Note: the PDK is modified. The flow below ran on IHP SG13G2 with a modified .lib file, in which the cells' delays, pin capacitances and power were randomly rescaled. The results are therefore not those of the original IHP SG13G2. The other PDK files (.lef, .gds, wire RC) are unchanged.

<file path="config.mk">
export PLATFORM = ihp-sg13g2
export DESIGN_NAME = axis_wave_gen
export DESIGN_NICKNAME = d
export VERILOG_FILES = /design/src/rtl/axis_wave_gen.sv
export SDC_FILE = /design/constraint.sdc
export NUM_CORES = 1
export LEC_CHECK = 0
export ABC_AREA = 1
export BUFFER_PORTS_ARGS = -buffer_cell sg13g2_buf_1
export CAP_MARGIN = 10
export CORE_MARGIN = 20
export CORE_UTILIZATION = 50
export CTS_CLUSTER_SIZE = 7
export DETAILED_ROUTE_END_ITERATION = 10
export LIB_FILES = /design/modified/sg13g2_stdcell_typ_1p20V_25C.lib
export PLACE_DENSITY = 0.78
export SLEW_MARGIN = 10
export SYNTH_ARGS = -nofsm -noshare
export SYNTH_HDL_FRONTEND = slang
export SYNTH_SLANG_ARGS = --single-unit
</file>
<file path="constraint.sdc">
create_clock -name clk -period 6.4 [get_ports clk]
set_input_delay 0.32 -clock clk [delete_from_list [all_inputs] [get_ports clk]]
set_output_delay 0.32 -clock clk [all_outputs]
set_load 0.01 [all_outputs]
</file>
<file path="src/rtl/axis_wave_gen.sv">
// axis_wave_gen: AXI4-Stream sine/square/sawtooth/DC test-waveform source
// with sample repetition, attenuation and fixed-length tlast framing.
module axis_wave_gen #(
   parameter int DATA_W    = 16,
   parameter int PH_W      = 3,
   parameter int FRAME_LEN = 64,
   parameter int HOLD_W    = 8
) (
   input  logic                clk,
   input  logic                reset,
   input  logic                enable,
   input  logic [1:0]          mode,
   input  logic [HOLD_W-1:0]   hold,
   input  logic [3:0]          shift,
   input  logic [DATA_W-1:0]   dc_level,
   output logic [DATA_W-1:0]   m_axis_tdata,
   output logic                m_axis_tvalid,
   input  logic                m_axis_tready,
   output logic                m_axis_tlast,
   output logic [DATA_W/8-1:0] m_axis_tkeep,
   output logic                busy,
   output logic [15:0]         frame_count
);
   localparam int N = 2 ** PH_W;
   localparam int BW = $clog2(FRAME_LEN);
   localparam logic [BW-1:0] LAST = BW'(FRAME_LEN - 1);
   localparam logic [DATA_W-1:0] POS_M = {1'b0, {(DATA_W-1){1'b1}}};
   localparam logic [DATA_W-1:0] NEG_M = {1'b1, {(DATA_W-2){1'b0}}, 1'b1};
   localparam real PI = 3.14159265358979323846;

   typedef enum logic [1:0] {IDLE, RUN, DRAIN} state_t;

   function automatic int sine_val(input int p);
      real v;
      v = ((2.0 ** (DATA_W - 1)) - 1.0) * $sin(2.0 * PI * p / N);
      return v < 0.0 ? -$rtoi(0.5 - v) : $rtoi(v + 0.5);
   endfunction

   logic [DATA_W-1:0] sine_rom [N];
   for (genvar i = 0; i < N; i++) begin : g_sine
      assign sine_rom[i] = DATA_W'(sine_val(i));
   end

   state_t            state, state_n;
   logic [1:0]        cfg_mode, mode_n;
   logic [HOLD_W-1:0] cfg_hold, hold_n, hold_cnt, hold_cnt_n;
   logic [3:0]        cfg_shift, shift_n;
   logic [DATA_W-1:0] cfg_dc, dc_n, raw, data_n;
   logic [PH_W-1:0]   phase, phase_n;
   logic [BW-1:0]     beat_cnt, beat_n;
   logic              xfer, end_frame, use_in, step, valid_n, last_n;

   assign m_axis_tkeep = '1;
   assign busy = state != IDLE;

   always_comb begin
      xfer = m_axis_tvalid && m_axis_tready;
      end_frame = xfer && m_axis_tlast;
      // configuration is only sampled when starting or at a frame boundary
      use_in = state == IDLE || end_frame;
      mode_n = use_in ? mode : cfg_mode;
      hold_n = use_in ? hold : cfg_hold;
      shift_n = use_in ? shift : cfg_shift;
      dc_n = use_in ? dc_level : cfg_dc;
      step = hold_cnt == cfg_hold;
      phase_n = state == IDLE ? '0 : (xfer && step) ? phase + 1'b1 : phase;
      hold_cnt_n = (state == IDLE || (xfer && step)) ? '0 : xfer ? hold_cnt + 1'b1 : hold_cnt;
      beat_n = (state == IDLE || end_frame) ? '0 : xfer ? beat_cnt + 1'b1 : beat_cnt;
      valid_n = use_in ? enable : 1'b1;
      state_n = !valid_n ? IDLE : enable ? RUN : DRAIN;
      raw = mode_n == 2'd0 ? sine_rom[phase_n] :
            mode_n == 2'd1 ? (phase_n[PH_W-1] ? NEG_M : POS_M) :
            mode_n == 2'd2 ? DATA_W'({~phase_n[PH_W-1], phase_n[PH_W-2:0]}) << (DATA_W - PH_W) :
            dc_n;
      data_n = ((state == IDLE && enable) || xfer) ? DATA_W'($signed(raw) >>> shift_n) : m_axis_tdata;
      last_n = beat_n == LAST;
   end

   always_ff @(posedge clk) begin
      if (!reset) begin
         state <= IDLE;
         cfg_mode <= '0;
         cfg_hold <= '0;
         cfg_shift <= '0;
         cfg_dc <= '0;
         phase <= '0;
         hold_cnt <= '0;
         beat_cnt <= '0;
         m_axis_tdata <= '0;
         m_axis_tvalid <= 1'b0;
         m_axis_tlast <= 1'b0;
         frame_count <= '0;
      end else begin
         state <= state_n;
         cfg_mode <= mode_n;
         cfg_hold <= hold_n;
         cfg_shift <= shift_n;
         cfg_dc <= dc_n;
         phase <= phase_n;
         hold_cnt <= hold_cnt_n;
         beat_cnt <= beat_n;
         m_axis_tdata <= data_n;
         m_axis_tvalid <= valid_n;
         m_axis_tlast <= last_n;
         frame_count <= frame_count + 16'(end_frame);
      end
   end
endmodule

</file>
<file path="ihp-sg13g2_excerpts/config.mk">
# From ihp-sg13g2/config.mk (excerpt)
# A value set with ?= is a default, which the design's own settings replace.
export DONT_USE_CELLS += \
sg13g2_lgcp_1 \
sg13g2_sighold \
sg13g2_slgcp_1 \
sg13g2_dfrbp_2
export IO_PLACER_V ?= Metal2
export IO_PLACER_H ?= Metal3
export MIN_ROUTING_LAYER    ?= Metal2
export MAX_ROUTING_LAYER    ?= Metal5
</file>
<file path="ihp-sg13g2_excerpts/tech.lef">
# From ihp-sg13g2/lef/sg13g2_tech.lef (excerpt)
LAYER Metal1
  TYPE ROUTING ;
  DIRECTION HORIZONTAL ;
  PITCH 0.42 ;
  WIDTH 0.16 ;
END Metal1
LAYER Metal2
  TYPE ROUTING ;
  DIRECTION VERTICAL ;
  PITCH 0.48 ;
  WIDTH 0.20 ;
END Metal2
LAYER Metal3
  TYPE ROUTING ;
  DIRECTION HORIZONTAL ;
  PITCH 0.42 ;
  WIDTH 0.20 ;
END Metal3
LAYER Metal4
  TYPE ROUTING ;
  DIRECTION VERTICAL ;
  PITCH 0.48 ;
  WIDTH 0.20 ;
END Metal4
LAYER Metal5
  TYPE ROUTING ;
  DIRECTION HORIZONTAL ;
  PITCH 0.42 ;
  WIDTH 0.20 ;
END Metal5
# From ihp-sg13g2/lef/sg13g2_stdcell.lef (excerpt)
SITE CoreSite
  CLASS CORE ;
  SIZE 0.48 BY 3.78 ;
END CoreSite
</file>
<file path="ihp-sg13g2_excerpts/setRC.tcl">
# From ihp-sg13g2/setRC.tcl (excerpt)
# Resistance in kohm and capacitance in pF, per um of wire. Final timing uses extracted values instead.
set_layer_rc -layer Metal2 -resistance 2.53519E-03 -capacitance 1.69121E-04
set_layer_rc -layer Metal3 -resistance 1.54329E-03 -capacitance 1.82832E-04
set_layer_rc -layer Metal4 -resistance 6.31424E-04 -capacitance 1.66454E-04
set_layer_rc -layer Metal5 -resistance 6.84051E-04 -capacitance 8.57431E-05
set_wire_rc -signal -resistance 2.07259E-03 -capacitance 1.73072E-04
set_wire_rc -clock -resistance 2.48603E-03 -capacitance 1.44812E-04
</file>
<file path="ihp-sg13g2_excerpts/modified/cells.lib">
/* modified .lib (not the original values) */
/* Excerpt of the modified library that the flow read. It holds, for a selection of cell families,
   the type with the most total area after synthesis (run 1). Some cells of the worst setup path
   after synthesis (run 1) are included. Some of that path's arcs have their delay table, with only
   the index points near the path's slews and loads. The other tables are samples, cut to their
   first index points. Everything else is left out. */
/* /design/modified/sg13g2_stdcell_typ_1p20V_25C.lib (modified) */
library (sg13g2_stdcell_typ_1p20V_25C) {
  delay_model : table_lookup;
  capacitive_load_unit (1,pf);
  leakage_power_unit : "1pW";
  time_unit : "1ns";
  voltage_unit : "1V";
  input_threshold_pct_fall : 50;
  input_threshold_pct_rise : 50;
  nom_voltage : 1.2;
  output_threshold_pct_fall : 50;
  output_threshold_pct_rise : 50;
  slew_lower_threshold_pct_fall : 20;
  slew_lower_threshold_pct_rise : 20;
  slew_upper_threshold_pct_fall : 80;
  slew_upper_threshold_pct_rise : 80;
  power_lut_template (POWER_7x7ds1) {
    variable_1 : input_transition_time;
    variable_2 : total_output_net_capacitance;
  }
  lu_table_template (TIMING_DELAY_7x7ds1) {
    variable_1 : input_net_transition;
    variable_2 : total_output_net_capacitance;
  }
  power_lut_template (passive_POWER_7x1ds1) {
    variable_1 : input_transition_time;
  }
  cell (sg13g2_a21oi_1) {
    area : 9.072;
    cell_leakage_power : 208.348;
    pin (Y) {
      direction : "output";
      function : "!((A1*A2)+B1)";
      timing () {
        related_pin : "A1";
        timing_sense : negative_unate;
        timing_type : combinational;
        cell_rise (TIMING_DELAY_7x7ds1) {
          index_1 ("0.0186, 0.0966");
          index_2 ("0.001, 0.0234");
          values ( \
            "0.0628597, 0.239462", \
            "0.0973481, 0.282957" \
          );
        }
      }
    }
    pin (A1) {
      direction : "input";
      capacitance : 0.00400851;
    }
    pin (A2) {
      direction : "input";
      capacitance : 0.00405582;
    }
    pin (B1) {
      direction : "input";
      capacitance : 0.00382813;
    }
  }
  cell (sg13g2_and2_1) {
    area : 9.072;
    cell_leakage_power : 243.57;
    pin (X) {
      direction : "output";
      function : "(A*B)";
      timing () {
        related_pin : "A";
        timing_sense : positive_unate;
        timing_type : combinational;
        cell_rise (TIMING_DELAY_7x7ds1) {
          index_1 ("0.0186, 0.0966");
          index_2 ("0.001, 0.0234, 0.039");
          values ( \
            "0.0967943, 0.19722, 0.261026", \
            "0.143791, 0.245638, 0.309333" \
          );
        }
      }
    }
    pin (A) {
      direction : "input";
      capacitance : 0.00254256;
    }
    pin (B) {
      direction : "input";
      capacitance : 0.00253612;
    }
  }
  cell (sg13g2_buf_1) {
    area : 7.2576;
    cell_leakage_power : 191.952;
    pin (X) {
      direction : "output";
      function : "A";
    }
    pin (A) {
      direction : "input";
      capacitance : 0.00242183;
    }
  }
  cell (sg13g2_buf_8) {
    area : 23.5872;
    pin (X) {
      direction : "output";
      function : "A";
      timing () {
        related_pin : "A";
        timing_sense : positive_unate;
        timing_type : combinational;
        cell_fall (TIMING_DELAY_7x7ds1) {
          index_1 ("0.0186, 0.0966");
          index_2 ("0.001, 0.1872");
          values ( \
            "0.0762794, 0.155587", \
            "0.12124, 0.202011" \
          );
        }
      }
    }
    pin (A) {
      direction : "input";
      capacitance : 0.00916538;
    }
  }
  cell (sg13g2_dfrbpq_1) {
    area : 48.9888;
    cell_leakage_power : 791.3;
    pin (Q) {
      direction : "output";
      function : "IQ";
      timing () {
        related_pin : "CLK";
        timing_sense : non_unate;
        timing_type : rising_edge;
        cell_rise (TIMING_DELAY_7x7ds1) {
          index_1 ("0.0186, 0.0966, 0.174");
          index_2 ("0.001, 0.0234");
          values ( \
            "0.232905, 0.330118", \
            "0.288886, 0.386956", \
            "0.327132, 0.425023" \
          );
        }
      }
    }
    pin (CLK) {
      direction : "input";
      capacitance : 0.00268659;
      internal_power () {
        rise_power (passive_POWER_7x1ds1) {
          index_1 ("0.0186, 0.0966");
          values ( \
            "0.00961072, 0.00927463" \
          );
        }
      }
    }
    pin (D) {
      direction : "input";
      capacitance : 0.00137703;
    }
    pin (RESET_B) {
      direction : "input";
      capacitance : 0.00493406;
    }
    ff (IQ,IQN) {
      clear : "RESET_B'";
      clocked_on : "CLK";
      next_state : "D";
    }
  }
  cell (sg13g2_inv_1) {
    area : 5.4432;
    cell_leakage_power : 132.937;
    pin (Y) {
      direction : "output";
      function : "!(A)";
      timing () {
        related_pin : "A";
        timing_sense : negative_unate;
        timing_type : combinational;
        cell_rise (TIMING_DELAY_7x7ds1) {
          index_1 ("0.0186, 0.0966");
          index_2 ("0.001, 0.0234, 0.039");
          values ( \
            "0.0357826, 0.147721, 0.222958", \
            "0.0693101, 0.221639, 0.299875" \
          );
        }
      }
    }
    pin (A) {
      direction : "input";
      capacitance : 0.00367034;
    }
  }
  cell (sg13g2_mux2_1) {
    area : 18.144;
    cell_leakage_power : 475.434;
    pin (X) {
      direction : "output";
      function : "(!S*A0)+(S*A1)";
      timing () {
        related_pin : "A0";
        timing_sense : positive_unate;
        timing_type : combinational;
        cell_rise (TIMING_DELAY_7x7ds1) {
          index_1 ("0.0186, 0.0966, 0.174");
          index_2 ("0.001, 0.0234, 0.039");
          values ( \
            "0.113533, 0.215019, 0.278809", \
            "0.164568, 0.266532, 0.330461", \
            "0.199297, 0.302544, 0.366679" \
          );
        }
      }
      internal_power () {
        related_pin : "S";
        rise_power (POWER_7x7ds1) {
          index_1 ("0.0186, 0.0966, 0.174");
          index_2 ("0.001, 0.0234");
          values ( \
            "0.0117998, 0.0122946", \
            "0.0116811, 0.0121507", \
            "0.0116405, 0.0120181" \
          );
        }
      }
    }
    pin (A0) {
      direction : "input";
      capacitance : 0.00358691;
    }
    pin (A1) {
      direction : "input";
      capacitance : 0.00372115;
    }
    pin (S) {
      direction : "input";
      capacitance : 0.0065149;
    }
  }
  cell (sg13g2_nand2_1) {
    area : 7.2576;
    cell_leakage_power : 161.679;
    pin (Y) {
      direction : "output";
      function : "!(A*B)";
      timing () {
        related_pin : "A";
        timing_sense : negative_unate;
        timing_type : combinational;
        cell_rise (TIMING_DELAY_7x7ds1) {
          index_1 ("0.0966, 0.174");
          index_2 ("0.001, 0.0234");
          values ( \
            "0.054632, 0.161891", \
            "0.0677241, 0.204135" \
          );
        }
      }
    }
    pin (A) {
      direction : "input";
      capacitance : 0.00328996;
    }
    pin (B) {
      direction : "input";
      capacitance : 0.00339506;
    }
  }
  cell (sg13g2_nor2_1) {
    area : 7.2576;
    cell_leakage_power : 97.8497;
    pin (Y) {
      direction : "output";
      function : "!(A+B)";
      internal_power () {
        related_pin : "B";
        rise_power (POWER_7x7ds1) {
          index_1 ("0.0186, 0.0966");
          index_2 ("0.001, 0.0234, 0.039");
          values ( \
            "0.00169615, 0.0020134, 0.00201531", \
            "0.00163281, 0.00182107, 0.00184804" \
          );
        }
      }
    }
    pin (A) {
      direction : "input";
      capacitance : 0.00288865;
    }
    pin (B) {
      direction : "input";
      capacitance : 0.00277311;
    }
  }
  cell (sg13g2_nor2_2) {
    area : 10.8864;
    pin (Y) {
      direction : "output";
      function : "!(A+B)";
      timing () {
        related_pin : "B";
        timing_sense : negative_unate;
        timing_type : combinational;
        cell_fall (TIMING_DELAY_7x7ds1) {
          index_1 ("0.0186, 0.0966, 0.174, 0.3294");
          index_2 ("0.001, 0.0234, 0.039");
          values ( \
            "0.0231158, 0.0557042, 0.0761142", \
            "0.045201, 0.101848, 0.128045", \
            "0.0568407, 0.132051, 0.16556", \
            "0.0708763, 0.175914, 0.220598" \
          );
        }
      }
    }
    pin (A) {
      direction : "input";
      capacitance : 0.00551315;
    }
    pin (B) {
      direction : "input";
      capacitance : 0.0053241;
    }
  }
  cell (sg13g2_nor3_1) {
    area : 9.072;
    pin (Y) {
      direction : "output";
      function : "!(A+B+C)";
      timing () {
        related_pin : "C";
        timing_sense : negative_unate;
        timing_type : combinational;
        cell_rise (TIMING_DELAY_7x7ds1) {
          index_1 ("0.0186, 0.0966");
          index_2 ("0.001, 0.0234");
          values ( \
            "0.0643149, 0.299407", \
            "0.0935158, 0.333824" \
          );
        }
      }
    }
    pin (A) {
      direction : "input";
      capacitance : 0.00286043;
    }
    pin (B) {
      direction : "input";
      capacitance : 0.00287115;
    }
    pin (C) {
      direction : "input";
      capacitance : 0.00275382;
    }
  }
  cell (sg13g2_o21ai_1) {
    area : 9.072;
    cell_leakage_power : 181.095;
    pin (Y) {
      direction : "output";
      function : "!((A1+A2)*B1)";
      timing () {
        related_pin : "A1";
        timing_sense : negative_unate;
        timing_type : combinational;
        cell_rise (TIMING_DELAY_7x7ds1) {
          index_1 ("0.0186, 0.0966, 0.174");
          index_2 ("0.001, 0.0234");
          values ( \
            "0.104941, 0.351094", \
            "0.149697, 0.40197", \
            "0.178798, 0.445511" \
          );
        }
      }
    }
    pin (A1) {
      direction : "input";
      capacitance : 0.00468645;
    }
    pin (A2) {
      direction : "input";
      capacitance : 0.00464343;
    }
    pin (B1) {
      direction : "input";
      capacitance : 0.00446139;
    }
  }
  cell (sg13g2_tiehi) {
    area : 7.2576;
    cell_leakage_power : 80.7119;
    pin (L_HI) {
      direction : "output";
      function : "1";
    }
  }
  cell (sg13g2_xnor2_1) {
    area : 14.5152;
    cell_leakage_power : 418.749;
    pin (Y) {
      direction : "output";
      function : "!(A^B)";
      timing () {
        related_pin : "B";
        timing_sense : non_unate;
        timing_type : combinational;
        cell_rise (TIMING_DELAY_7x7ds1) {
          index_1 ("0.0966, 0.174, 0.3294, 0.6408");
          index_2 ("0.001, 0.0234");
          values ( \
            "0.0761935, 0.218385", \
            "0.094119, 0.253002", \
            "0.11838, 0.313603", \
            "0.151331, 0.406492" \
          );
        }
      }
    }
    pin (A) {
      direction : "input";
      capacitance : 0.00584666;
    }
    pin (B) {
      direction : "input";
      capacitance : 0.00529184;
    }
  }
}
</file>
The following results are with the modified .lib, not the original.
Yosys cells after proc, flatten, opt, wreduce, memory -nomap -nowiden
Memory sizes are Yosys's and may differ from the RTL's.
Cells that the tools add are included.
{"block": "word_totals", "reg_bits": 83, "rom_bits": 128, "inputBits": 34, "out_inout_bits": 37, "wordCells": 53, "memories": 1}
{"memory": "(no name shown)", "words": 8, "word_bits": 16, "rd": 1, "rd_ports_with_merged_regs": 0, "wr": 0, "line_no": "71", "text": "raw = mode_n == 2'd0 ? sine_rom[phase_n] :"}
{"block": "classes", "addsub": 4, "order_cmp": 1, "eq_ne": 4, "shift": 1, "muxes": 15, "bitwise": 3, "reduce_logical": 12}
{"operator": "two-way mux 16 bit", "count": 7}
{"operator": "adder 16 x 1 -> 16 bit", "count": 1}
{"operator": ">>> shifter 16 x 4 -> 16 bit", "count": 1}
{"operator": "two-way mux 6 bit", "count": 2}
{"operator": "adder 8 x 1 -> 8 bit, second input constant", "count": 1}
{"operator": "== test 8 bit", "count": 1}
{"operator": "adder 6 x 1 -> 6 bit, second input constant", "count": 1}
{"operator": "== test 6 bit, second input constant", "count": 1}
{"operator": "two-way mux 3 bit", "count": 2}
{"operator": ">= comparator 4 bit, second input constant", "count": 1}
{"operator": "logical AND 1 bit", "count": 4}
{"operator": "zero test 2 bit", "count": 2}
{"operator": "two-way mux 2 bit", "count": 2}
{"operator": "two-way mux 4 bit", "count": 1}
{"operator": "inverter 3 -> 4 bit", "count": 1}
{"operator": "adder 3 x 1 -> 3 bit, second input constant", "count": 1}
{"operator": "logical OR 1 bit", "count": 3}
{"operator": "== test 2 x 1 -> 1 bit, second input constant", "count": 1}
{"operator": "== test 2 bit, second input constant", "count": 1}
{"operator": "inverter 1 bit", "count": 2}
{"operator": "AND reduction 2 bit", "count": 1}
{"operator": "nonzero test 2 bit", "count": 1}
{"operator": "OR reduction 2 bit", "count": 1}
{"operator": "two-way mux 1 bit", "count": 1}

Depth between registers and ports, before layout
Gate-level depths: netlist (run 1).
{"block": "depth", "depth_word": 10, "mapped_depth": 24, "ltp_nobuf": 24}

Least setup slack after synthesis (run 1)
OpenSTA, ideal clock, no wires.
{"block": "synth_path", "path_type": "reg-to-reg", "startpoint": "register m_axis_tvalid", "endpoint": "register m_axis_tdata[1]", "setup_time_ns": 0.188, "t_arrival_ns": 2.310, "required_ns": 6.212, "setup_slack_ns": 3.901, "path_stages_with_launch": 19, "path_buffers": 1, "period_less_slack_ns": 2.499, "cell_sequence": "dfrbpq_1 nand2_2 nor2_1 nand2_1 nor3_1 nand4_1 xnor2_1 nand2_1 nand2_1 nand2_2 buf_8 nor3_1 nor2_2 nor2_1 nor2_2 nor3_1 nor3_1 nor3_1 nor2_1"}
{"block": "synth_via", "elab_chain_len": 10, "elab_cells_between_ends": 23, "cone_classes": "eq/ne (2); shift (1); mux (11); bitwise (2); reduce/logical (6); memory (1)"}
{"item": "start, declared", "line_no": "17", "text": "output logic m_axis_tvalid,"}
{"item": "start signal, assigned", "line_no": "103", "text": "m_axis_tvalid <= valid_n;"}
{"item": "logical AND 1 bit *", "line_no": "57", "text": "xfer = m_axis_tvalid && m_axis_tready;"}
{"item": "logical AND 1 bit", "line_no": "66", "text": "phase_n = state == IDLE ? '0 : (xfer && step) ? phase + 1'b1 : phase;"}
{"item": "two-way mux 3 bit (2 in series)", "line_no": "66"}
{"item": "inverter 3 -> 4 bit (implied by the code)", "line_no": "71"}
{"item": "memory (8 x 16 bit)"}
{"item": "two-way mux 16 bit (implied by the code) (2 in series)", "line_no": "71"}
{"item": "two-way mux 16 bit", "line_no": "71"}
{"item": ">>> shifter 16 x 4 -> 16 bit", "line_no": "75", "text": "data_n = ((state == IDLE && enable) || xfer) ? DATA_W'($signed(raw) >>> shift_n) : m_axis_tdata;"}
{"item": "end signal, assigned", "line_no": "102", "text": "m_axis_tdata <= data_n;"}
{"item": "end, declared", "line_no": "16", "text": "output logic [DATA_W-1:0] m_axis_tdata,"}
Mark *: on every way between the ends. The rest lies on a longest branch, timed or not. The select of a mux whose other input is x is not followed.
A chain may end at the register's enable or synchronous reset.

Worst setup path in the final report (run 1)
{"block": "layout_path", "startpoint": "register m_axis_tvalid", "endpoint": "register m_axis_tdata[3]"}
The elaborated chain is that of the path after synthesis.

The excerpt's cells in the synthesized netlist (run 1)
{"cell_type": "dfrbpq_1", "count": 83, "total_area_um2": 4066.1}
{"cell_type": "nor2_1", "count": 159, "total_area_um2": 1154.0}
{"cell_type": "nor3_1", "count": 115, "total_area_um2": 1043.3}
{"cell_type": "mux2_1", "count": 15, "total_area_um2": 272.2}
{"cell_type": "nand2_1", "count": 35, "total_area_um2": 254.0}
{"cell_type": "inv_1", "count": 37, "total_area_um2": 201.4}
{"cell_type": "buf_1", "count": 18, "total_area_um2": 130.6}
{"cell_type": "xnor2_1", "count": 8, "total_area_um2": 116.1}
{"cell_type": "a21oi_1", "count": 11, "total_area_um2": 99.8}
{"cell_type": "o21ai_1", "count": 11, "total_area_um2": 99.8}
{"cell_type": "nor2_2", "count": 9, "total_area_um2": 98.0}
{"cell_type": "buf_8", "count": 2, "total_area_um2": 47.2}
{"cell_type": "and2_1", "count": 1, "total_area_um2": 9.1}
{"cell_type": "tiehi", "count": 1, "total_area_um2": 7.3}
{"cell_type": "types not in the excerpt (17)", "count": 130, "total_area_um2": 1355.4}
{"cell_type": "total", "count": 635, "total_area_um2": 8954.1}

Cell delays on the worst setup path before layout (run 1)
OpenSTA, ideal clock, no wires.
{"block": "synth_launch", "path_type": "reg-to-reg", "launch_clock_arrival_ns": 0.0000}
{"cell_type": "dfrbpq_1", "arc": "CLK to Q", "edge_in_out": "rise to rise", "input_transition_ns": 0.0000, "load_cap_pF": 0.0165, "arc_delay_ns": 0.2866}
{"cell_type": "nand2_2", "arc": "A to Y", "edge_in_out": "rise to fall", "input_transition_ns": 0.1141, "load_cap_pF": 0.0226, "arc_delay_ns": 0.1390}
{"cell_type": "nor2_1", "arc": "A to Y", "edge_in_out": "fall to rise", "input_transition_ns": 0.1141, "load_cap_pF": 0.0033, "arc_delay_ns": 0.0975}
{"cell_type": "nand2_1", "arc": "A to Y", "edge_in_out": "rise to fall", "input_transition_ns": 0.0662, "load_cap_pF": 0.0058, "arc_delay_ns": 0.0832}
{"cell_type": "nor3_1", "arc": "B to Y", "edge_in_out": "fall to rise", "input_transition_ns": 0.0664, "load_cap_pF": 0.0033, "arc_delay_ns": 0.1257}
{"cell_type": "nand4_1", "arc": "A to Y", "edge_in_out": "rise to fall", "input_transition_ns": 0.1023, "load_cap_pF": 0.0105, "arc_delay_ns": 0.2055}
{"cell_type": "xnor2_1", "arc": "B to Y", "edge_in_out": "fall to rise", "input_transition_ns": 0.1975, "load_cap_pF": 0.0033, "arc_delay_ns": 0.1149}
{"cell_type": "nand2_1", "arc": "A to Y", "edge_in_out": "rise to fall", "input_transition_ns": 0.0882, "load_cap_pF": 0.0198, "arc_delay_ns": 0.1792}
{"cell_type": "nand2_1", "arc": "A to Y", "edge_in_out": "fall to rise", "input_transition_ns": 0.1634, "load_cap_pF": 0.0134, "arc_delay_ns": 0.1395}
{"cell_type": "nand2_2", "arc": "B to Y", "edge_in_out": "rise to fall", "input_transition_ns": 0.1119, "load_cap_pF": 0.0170, "arc_delay_ns": 0.1258}
{"cell_type": "buf_8", "arc": "A to X", "edge_in_out": "fall to fall", "input_transition_ns": 0.0891, "load_cap_pF": 0.0290, "arc_delay_ns": 0.1290}
{"cell_type": "nor3_1", "arc": "C to Y", "edge_in_out": "fall to rise", "input_transition_ns": 0.0347, "load_cap_pF": 0.0055, "arc_delay_ns": 0.1174}
{"cell_type": "nor2_2", "arc": "B to Y", "edge_in_out": "rise to fall", "input_transition_ns": 0.1298, "load_cap_pF": 0.0054, "arc_delay_ns": 0.0628}
{"cell_type": "nor2_1", "arc": "B to Y", "edge_in_out": "fall to rise", "input_transition_ns": 0.0592, "load_cap_pF": 0.0055, "arc_delay_ns": 0.0878}
{"cell_type": "nor2_2", "arc": "B to Y", "edge_in_out": "rise to fall", "input_transition_ns": 0.0824, "load_cap_pF": 0.0054, "arc_delay_ns": 0.0513}
{"cell_type": "nor3_1", "arc": "C to Y", "edge_in_out": "fall to rise", "input_transition_ns": 0.0396, "load_cap_pF": 0.0056, "arc_delay_ns": 0.1213}
{"cell_type": "nor3_1", "arc": "C to Y", "edge_in_out": "rise to fall", "input_transition_ns": 0.1320, "load_cap_pF": 0.0029, "arc_delay_ns": 0.0702}
{"cell_type": "nor3_1", "arc": "B to Y", "edge_in_out": "fall to rise", "input_transition_ns": 0.0688, "load_cap_pF": 0.0028, "arc_delay_ns": 0.1218}
{"cell_type": "nor2_1", "arc": "B to Y", "edge_in_out": "rise to fall", "input_transition_ns": 0.0962, "load_cap_pF": 0.0014, "arc_delay_ns": 0.0519}
{"block": "synth_capture", "t_arrival_ns": 2.3104, "required_ns": 6.2115, "setup_slack_ns": 3.9011}

The following results are with the modified .lib, not the original.
==> run_results.csv, run 1 <==
group,metric,value,unit
run_status,outcome,"finished with violations",
run_status,violations,"max-fanout violations",
worst_setup_path,cpMaxStageDelayCell,"buf_1",
synthesis,synth.avg_cell_area,14.10,sq um
placement,placed_cell_area,0.01006,sq mm
placement,placed_cells,795,
global_routing,grt_use_total,7.706,%
sta,fin_worst_skew,0.01020,ns
clocking,clock_path_buffers,2,
synthesis,synth.distinct_cells,31,
finish,final_cells,825,
floorplanning,die_w,173.8,um
sta,hold_violations,0,
worst_setup_path,startpoint_type,"flip-flop",
worst_setup_path,max_stage_delay,0.38,ns
floorplanning,core_area,0.01715,sq mm
floorplanning,tapCellCount,0,
route,vias,4336,
clocking,postCtsHoldBufs,0,
placement,gp_congestion,0.5129,
global_routing,grt_pass1_vias,4455,
clocking,cts_htree_levels,4,
worst_setup_path,cp.arrival,3.67,ns
route,drc,0,
floorplanning,io_pins,71,
sta,relSlewSlack,78.72,%
pwr,irDropWorstVdd,1.429,mV
clocking,clock_latency,0.43,ns
worst_setup_path,critical_path_peak_fanout,8,
finish,area_growth,18.01,%
sta,final_max_slew_viol_count,0,
sta,setup_violations,0,
pwr,clock_power_share,30.2,%
clocking,cts_tree,"built",
synthesis,yosysWarnings,1,
route,viasPerCell,5.256,
placement,io_buffers,68,
sta,finalSetupTns,0,ns
placement,hpwl,13.60,mm
clocking,cts_resized,0,
worst_hold_path,hold_path.class,"primary input to flip-flop",
floorplanning,die_h,173.8,um
worst_setup_path,worstSetupPathType,"flip-flop to flip-flop",
clocking,cts_made_buffers,17,
global_routing,gr-total-overflow,0,
finish,multi_input_area,0.004327,sq mm
pwr,power_density,108.2,mW/mm^2
sta,rsz0062_at_grt,"false",
global_routing,antenna_found_initial,0,
finish,final_util,61.62,%
pwr,leakage,637.9,nW
clocking,clk_pin_slew,0.05,ns
route,wl_per_cell,20.15,um
pwr,pwr-share-comb,13.5,%
finish,ff_latch_area,0.004066,sq mm
synthesis,ys_ff_latch,83,
floorplanning,die_area,0.03021,sq mm
clocking,clock_sinks,83,
worst_setup_path,critPathCaptureType,"flip-flop",
finish,num_antenna_cells,0,
sta,period_needed,3.413,ns
worst_setup_path,cp_cell_sequence,"nand2_2 > nor2b_2 > nor2_2 > buf_1 > buf_1 > buf_1 > buf_1 > mux2_1 > nor2b_1 > nor3_1 > nor2_1 > nor3_1 > nor3_1 > nor2_1 > nor2b_1 > nor3_1 > nor2b_1",
finish,mostFrequentLayoutCells,"nor2_1 (159), nor3_1 (115), buf_1 (104), tiehi (85), dfrbpq_1 (83)",
pwr,p_int,0.8939,mW
synthesis,syn_area,0.008954,sq mm
route,ant_nets,0,
finish,fin_area,0.01057,sq mm
pwr,switching_share,21.74,%
route,drt_wl_total,16.63,mm
flow_run,drv_cap,0,
finish,final_layout_size_suffix_gt1_share,9.818,%
synthesis,yosysSeqAreaShare,45.41,%
sta,drv_fanout,1,
floorplanning,initial_core_util,52.21,%
pwr,switching_power,0.2485,mW
global_routing,grt_first_pass_wirelength,27.48,mm
finish,fillCellCount,975,
synthesis,syn_inst,635,
finish,fin_nets,848,
worst_setup_path,worstPathRequired,6.66,ns
sta,min_period_over_period,53.33,%
route,dr.first_iter.drc_count,176,
sta,fmax,0.2930,GHz
global_routing,grt_max_degree,17,
route,drt-pass1-iter-count,4,
pwr,seqPwrFrac,56.3,%
clocking,cts_setup_buffers,0,
floorplanning,num_rows,34,
clocking,cts_root_buf,"buf_4",
finish,final_common_cell,"nor2_1",
sta,worst_pin_slew,0.5335,ns
cells in the mapped netlist:
library cell,number,area [sq um]
a21oi_2,3,43.55
buf_1,18,130.6
nand4_1,1,10.89
inv_2,5,36.29
tiehi,1,7.258
nor3_1,115,1043
a21oi_1,11,99.79
buf_8,2,47.17
nand2b_1,6,54.43
buf_4,2,29.03
nor2b_2,9,114.3
dfrbpq_1,83,4066
nor2_1,159,1154
nand3b_1,1,12.70
nor4_2,1,21.77
inv_4,5,54.43
nand2_1,35,254.0
nand2_2,13,141.5
mux2_1,15,272.2
nand3_1,4,36.29
nor2b_1,56,508.0
a21o_1,1,12.70
o21ai_1,11,99.79
xnor2_1,8,116.1
buf_2,6,54.43
nor3_2,6,97.98
nor2_2,9,97.98
inv_1,37,201.4
and2_1,1,9.072
nor4_1,9,97.98
xor2_1,2,29.03
layer usage:
metal   track usage, %  wire, um
Metal2           20.83      9666
Metal3           11.08      6535
Metal4         0.08954       424
Metal5               0         0
flip-flops by register name, summed over array words and instances (netlist names):
register / count
cfg_dc: 16
frame_count: 16
m_axis_tdata: 16
cfg_hold: 8
hold_cnt: 8
beat_cnt: 6
cfg_shift: 4
phase: 3
cfg_mode: 2
state: 2
m_axis_tlast: 1
m_axis_tvalid: 1
area by class of cell:
| type | instances | area share [%] |
|---|---|---|
| clock buffers | 30 | 4.825 |
| multi-input cells | 476 | 40.95 |
| flip-flops and latches | 83 | 38.48 |
| inverters | 47 | 2.764 |
| repair buffers | 104 | 7.143 |
| tie cells | 85 | 5.838 |
power by group through the flow:
stage	combinational, mW	clock (mW)	sequential [mW]
after global routing	0.174	0.376	0.645
after global placement	0.149	0	0.651
after CTS	0.154	0.353	0.644
after detailed placement	0.152	0	0.652
after floorplan	0.111	0	0.652
final	0.154	0.345	0.643
per-stage QoR:
step | hold WS (ns) | setup WS (ns) | total power, mW
2_1_floorplan | 0.3977 | 3.901 | 0.7631
3_3_place_gp | 0.4285 | 3.017 | 0.7999
3_5_place_dp | 0.4337 | 2.851 | 0.8042
4_1_cts | 0.1105 | 2.973 | 1.151
5_1_grt | 0.07849 | 2.645 | 1.194
6_report | 0.1239 | 2.987 | 1.143
kinds of logic (layout without fill, tap and decap cells):
family	after synthesis	in the layout	share of synthesized area [%]
AND/OR/NAND/NOR	425	425	40.81
AO/OA/AOI/OAI	26	26	2.857
buffers and inverters	75	181	6.180
flip-flops	83	83	45.41
multiplexers	15	15	3.040
other	1	85	0.08105
XOR/XNOR	10	10	1.621
path summary, 6_finish.rpt:
kind                                       from         endpoint  slack (ns)  cells after the start
worst max-delay path              m_axis_tvalid  m_axis_tdata[3]        2.99                     17
worst min-delay path                     enable         state[1]        0.12                      2
worst max register to register    m_axis_tvalid  m_axis_tdata[3]        2.99                     17
worst min register to register  frame_count[11]  frame_count[11]        0.45                      2
worst max-delay path: cells and delay by family (launching register included):
kind,cells,cell delay (ns)
mux,1,0.35
simple gates,12,1.39
flops,1,0.28
buf+inv,4,1.22
(Power assumes the default switching activity.)
==> run 2, diff against run 1 <==
==> constraint.sdc (replaced) <==
create_clock -name clk -period 3.23 [get_ports clk]
set_input_delay 0.1615 -clock clk [delete_from_list [all_inputs] [get_ports clk]]
set_output_delay 0.1615 -clock clk [all_outputs]
set_load 0.01 [all_outputs]
The following results are with the modified .lib, not the original.
==> run_results.csv, run 2 (synthesized netlist as in run 1, its figures left out) <==
group,metric,value,unit
route,drc,0,
sta,worst_pin_slew,0.4613,ns
pwr,leakage,639.2,nW
worst_hold_path,hold_start,"shift[0]",
floorplanning,die_h,173.8,um
global_routing,antenna_found_initial,0,
finish,multi_input_area,0.004338,sq mm
route,vias,4514,
worst_setup_path,worstPathRequired,3.47,ns
clocking,cts_tree,"built",
sta,setup_violations,0,
finish,final_layout_size_suffix_gt1_share,10.25,%
pwr,p_int,1.778,mW
worst_setup_path,worstSetupPathType,"flip-flop to flip-flop",
floorplanning,core_area,0.01715,sq mm
worst_setup_path,cp-endpoint,"m_axis_tdata[1]",
sta,fin_worst_skew,0.005317,ns
sta,min_period_over_period,93.33,%
placement,hpwl,13.71,mm
run_status,outcome,"finished with violations",
global_routing,grt_pass1_vias,4656,
floorplanning,initial_core_util,52.21,%
global_routing,grt_max_degree,17,
clocking,clock_path_buffers,2,
sta,relSlewSlack,81.60,%
sta,final_max_slew_viol_count,0,
placement,placed_cell_area,0.01009,sq mm
pwr,irDropWorstVdd,3.580,mV
route,dr.first_iter.drc_count,173,
run_status,violations,"max-fanout violations",
finish,mostFrequentLayoutCells,"nor2_1 (159), nor3_1 (115), buf_1 (106), tiehi (85), dfrbpq_1 (83)",
placement,gp_congestion,0.5093,
finish,fin_area,0.01077,sq mm
route,drt-pass1-iter-count,4,
worst_hold_path,hold_path.class,"primary input to flip-flop",
finish,fin_nets,862,
finish,area_growth,20.26,%
clocking,cts_made_buffers,17,
flow_run,drv_cap,0,
finish,ff_latch_area,0.004066,sq mm
clocking,clk_pin_slew,0.05,ns
sta,finalSetupTns,0,ns
clocking,clock_sinks,83,
sta,fmax,0.3317,GHz
worst_setup_path,timing.rr.end,"m_axis_tdata[1]",
floorplanning,tapCellCount,0,
worst_setup_path,critPathLaunch,"m_axis_tvalid",
pwr,clock_power_share,30.1,%
sta,rsz0062_at_grt,"false",
floorplanning,num_rows,34,
sta,drv_fanout,1,
global_routing,grt_first_pass_wirelength,27.65,mm
sta,hold_violations,0,
worst_setup_path,critPathCaptureType,"flip-flop",
finish,final_common_cell,"nor2_1",
worst_setup_path,reg2reg_depth,18,
route,drt_wl_total,17.07,mm
worst_setup_path,startpoint_type,"flip-flop",
finish,fillCellCount,922,
route,ant_nets,0,
pwr,power_density,211.3,mW/mm^2
sta,period_needed,3.015,ns
finish,num_antenna_cells,0,
clocking,cts_htree_levels,4,
worst_setup_path,critical_path_peak_fanout,8,
clocking,cts_root_buf,"buf_4",
clocking,clock_latency,0.42,ns
floorplanning,io_pins,71,
pwr,switching_power,0.4965,mW
floorplanning,die_w,173.8,um
global_routing,gr-total-overflow,0,
finish,reg_top3,"cfg_dc x16, frame_count x16, m_axis_tdata x16",
global_routing,grt_use_total,7.735,%
pwr,pwr-share-comb,13.9,%
placement,io_buffers,68,
worst_setup_path,rrSetupSlack,0.22,ns
pwr,switching_share,21.82,%
worst_setup_path,cp.arrival,3.26,ns
route,wl_per_cell,20.34,um
floorplanning,die_area,0.03021,sq mm
pwr,seqPwrFrac,56.0,%
route,viasPerCell,5.380,
worst_setup_path,r2r_start,"m_axis_tvalid",
[run 2: area by class of cell]
class                           instances  area share (%)
Multi-Input combinational cell        476           40.29
Sequential cell                        83           37.76
Timing Repair Buffer                  118           8.762
Tie cell                               85           5.729
Clock buffer                           30           4.735
Inverter                               47           2.730
[run 2: worst min-delay path by stage]
| stage | to | depth (start not counted) |
|---|---|---|
| after floorplan | state[1] | 1 |
| after global placement | state[1] | 2 |
| after detailed placement | cfg_hold[2] | 3 |
| after CTS | cfg_shift[0] | 4 |
| after global routing | cfg_dc[15] | 4 |
| final | cfg_shift[0] | 4 |
[run 2: power by group through the flow]
| stage | Clock, mW | Sequential, mW | Combinational (mW) |
|---|---|---|---|
| after floorplan | 0 | 1.29 | 0.220 |
| after global placement | 0 | 1.29 | 0.298 |
| after detailed placement | 0 | 1.29 | 0.303 |
| after CTS | 0.699 | 1.27 | 0.312 |
| after global routing | 0.742 | 1.28 | 0.353 |
| final | 0.686 | 1.27 | 0.315 |
[run 2: critical path, cell delays in order, from the launching register on]
cell      delay (ns)
dfrbpq_1        0.30
nand2_2         0.15
nor2_1          0.12
nand2_1         0.10
nor3_1          0.15
nand4_1         0.23
xnor2_1         0.13
nand2_1         0.23
nand2_1         0.16
nand2_2         0.15
buf_2           0.19
nor3_1          0.19
nor2b_1         0.11
nor3_1          0.21
nor3_1          0.09
nor2_1          0.08
nor2_1          0.05
nor3_1          0.11
nor2_1          0.07
[run 2: per-layer routing]
layer   track usage, %  routed length, um  vias to the layer above
Metal4         0.05969                657                        2
Metal2           20.95               9860                     1963
Metal1               -                  -                     2426
Metal5               0                 11                        -
Metal3           11.11               6538                      123
[run 2: repair_timing]
item	CTS	global route
hold buffers	9	0
setup buffers	0	1
setup endpoints to repair	0	12
endpoints found under the hold margin	9	0
gates resized for setup	0	5
[run 2: metrics by stage]
stage               utilization, %  hold slack (ns)  cells  worst slack, ns  total power [mW]
floorplan                        -           0.2392    719           0.7311             1.512
global placement             58.81           0.4003    799           0.2727             1.587
detailed placement           58.81           0.4055    799           0.1678             1.594
CTS                          62.64          0.08723    838           0.1424             2.286
global route                 62.79           0.1043    839          0.01903             2.372
finish                       62.79          0.09917    839           0.2154             2.275
==> run 3, diff against run 2 <==
==> constraint.sdc (replaced) <==
create_clock -name clk -period 3 [get_ports clk]
set_input_delay 0.6 -clock clk [delete_from_list [all_inputs] [get_ports clk]]
set_output_delay 0.6 -clock clk [all_outputs]
set_load 0.01 [all_outputs]
The following results are with the modified .lib, not the original.
==> run_results.csv, run 3 (synthesized netlist as in run 1, its figures left out) <==
group,metric,value,unit
run_status,outcome,"finished with violations",
run_status,violations,"max-fanout violations",
clocking,clock_latency,0.43,ns
worst_setup_path,timing.rr.end,"m_axis_tdata[5]",
global_routing,grt_use_total,7.981,%
finish,mostFrequentLayoutCells,"nor2_1 (158), buf_1 (132), nor3_1 (107), tiehi (85), dfrbpq_1 (80)",
global_routing,gr-total-overflow,0,
finish,num_antenna_cells,0,
pwr,seqPwrFrac,55.6,%
finish,ff_latch_area,0.004072,sq mm
worst_setup_path,crit_path_frequent_cell,"nor2_1",
floorplanning,die_w,173.8,um
worst_setup_path,rrSetupSlack,0.19,ns
floorplanning,initial_core_util,52.21,%
worst_setup_path,cpMaxStageDelayCell,"dfrbpq_2",
sta,final_max_slew_viol_count,0,
floorplanning,die_h,173.8,um
global_routing,grt_pass1_vias,4614,
finish,fin_nets,896,
floorplanning,die_area,0.03021,sq mm
pwr,power,2.471,mW
sta,hold_violations,0,
worst_setup_path,max_stage_delay,0.29,ns
route,dr.first_iter.drc_count,205,
sta,drv_fanout,1,
worst_setup_path,startpoint_type,"flip-flop",
route,wl_per_cell,20.37,um
finish,fillCellCount,937,
worst_setup_path,cp_cell_sequence,"nand2_2 > buf_1 > nor2_1 > nand2_1 > nor2_1 > nand3_1 > nor3_2 > nor2_1 > nand2_2 > nor2_1 > nand2_1 > nand2_2 > buf_4 > nor3_1 > nor2_1 > nor3_1 > nor2_1 > nor2_1 > nor3_1 > nor3_1 > nor2_1",
placement,io_buffers,68,
flow_run,drv_cap,0,
pwr,pwr-share-comb,14.3,%
sta,relSlewSlack,83.09,%
worst_setup_path,worstSetupPathType,"flip-flop to flip-flop",
global_routing,grt_first_pass_wirelength,28.38,mm
floorplanning,io_pins,71,
placement,hpwl,14.51,mm
finish,reg_top3,"cfg_dc x16, frame_count x16, m_axis_tdata x16",
worst_setup_path,critical_path_peak_fanout,5,
global_routing,antenna_found_initial,0,
clocking,cts_tree,"built",
pwr,switching_share,22.20,%
pwr,switching_power,0.5484,mW
clocking,cts_made_buffers,17,
worst_hold_path,hold_path.class,"primary input to flip-flop",
sta,fmax,0.3555,GHz
floorplanning,core_area,0.01715,sq mm
finish,multi_input_area,0.004407,sq mm
floorplanning,num_rows,34,
worst_setup_path,r2r_start,"m_axis_tvalid",
worst_setup_path,cp.arrival,3.07,ns
sta,fin_worst_skew,0.005877,ns
route,vias,4632,
worst_setup_path,worstPathRequired,3.26,ns
finish,final_common_cell,"nor2_1",
sta,finalSetupTns,0,ns
worst_hold_path,hold_start,"enable",
route,drt_wl_total,17.78,mm
sta,worst_pin_slew,0.4240,ns
global_routing,grt_max_degree,17,
clocking,postCtsHoldBufs,0,
route,ant_nets,0,
pwr,leakage,611.5,nW
pwr,irDropWorstVdd,3.226,mV
clocking,clk_pin_slew,0.05,ns
route,drc,0,
sta,period_needed,2.813,ns
sta,min_period_over_period,93.76,%
floorplanning,tapCellCount,0,
pwr,power_density,223.1,mW/mm^2
sta,rsz0062_at_grt,"true",
clocking,clock_path_buffers,2,
pwr,clock_power_share,30.1,%
clocking,cts_root_buf,"buf_4",
worst_hold_path,hold-path-endpoint,"state[1]",
worst_setup_path,reg2reg_depth,21,
clocking,cts_htree_levels,4,
route,drt-pass1-iter-count,4,
worst_setup_path,critPathCaptureType,"flip-flop",
clocking,clock_sinks,83,
worst_hold_path,hold-path-cell-count,2,
route,viasPerCell,5.306,
finish,final_layout_size_suffix_gt1_share,13.52,%
placement,gp_congestion,0.5124,
pwr,p_int,1.922,mW
sta,setup_violations,0,
finish,area_growth,23.71,%
[run 3: cell types whose count changed in the layout (fill, tap and decap cells not counted), sizes merged]
cell,previous run,this run
dlygate4sd3,9,0
buf,139,182
[run 3: final cells by class]
class	count	area share [%]
multi-input combinational	476	39.79
inverter	47	2.670
timing repair buffer	152	10.61
sequential	83	36.76
tie	85	5.569
clock buffer	30	4.603
[run 3: per-stage QoR]
stage               setup WS [ns]  area, sq um  std cells  utilization [%]  hold slack (ns)
floorplan                  0.2349         9564        719                -           0.4152
global placement          -0.1152        10440        838            60.85           0.4285
detailed placement        -0.1956        10440        838            60.85           0.4404
CTS                        0.1514        10950        868            63.83           0.3506
global route             -0.06053        11080        873            64.59           0.3466
finish                     0.1873        11080        873            64.59           0.3635
[run 3: power by group through the flow]
stage,logic (mW),clock network [mW],registers [mW]
floorplan,0.237,0,1.39
global placement,0.334,0,1.39
detailed placement,0.343,0,1.39
CTS,0.345,0.763,1.37
global route,0.395,0.803,1.38
finish,0.353,0.744,1.37
[run 3: worst max-delay path by stage]
stage             startpoint               end  slack (ns)  depth (start not counted)
5_1_grt        m_axis_tvalid  m_axis_tdata[11]       -0.06                         22
4_1_cts        m_axis_tvalid   m_axis_tdata[5]        0.15                         21
3_5_place_dp   m_axis_tready   m_axis_tdata[5]       -0.20                         18
2_1_floorplan  m_axis_tready   m_axis_tdata[1]        0.23                         18
3_3_place_gp   m_axis_tready   m_axis_tdata[5]       -0.12                         18
6_report       m_axis_tvalid   m_axis_tdata[5]        0.19                         21
[run 3: routing by layer]
metal | global-route usage (%) | part of all wire (%) | routed length (um)
Metal5 | 0 | 0 | 0
Metal2 | 21.95 | 58 | 10320
Metal3 | 11.21 | 38 | 6806
Metal4 | 0.05969 | 3.7 | 649
[run 3: repair_timing]
item                       4_1_cts  5_1_grt
gates resized for setup          0       20
setup buffers                    0        5
setup endpoints to repair        0       16
[run 3: critical path, delay by kind of cell, from the launching register on]
family | cells | cell delay, ns
and+or+nand+nor | 19 | 2.08
DFF | 1 | 0.29
buffers and inverters | 2 | 0.26
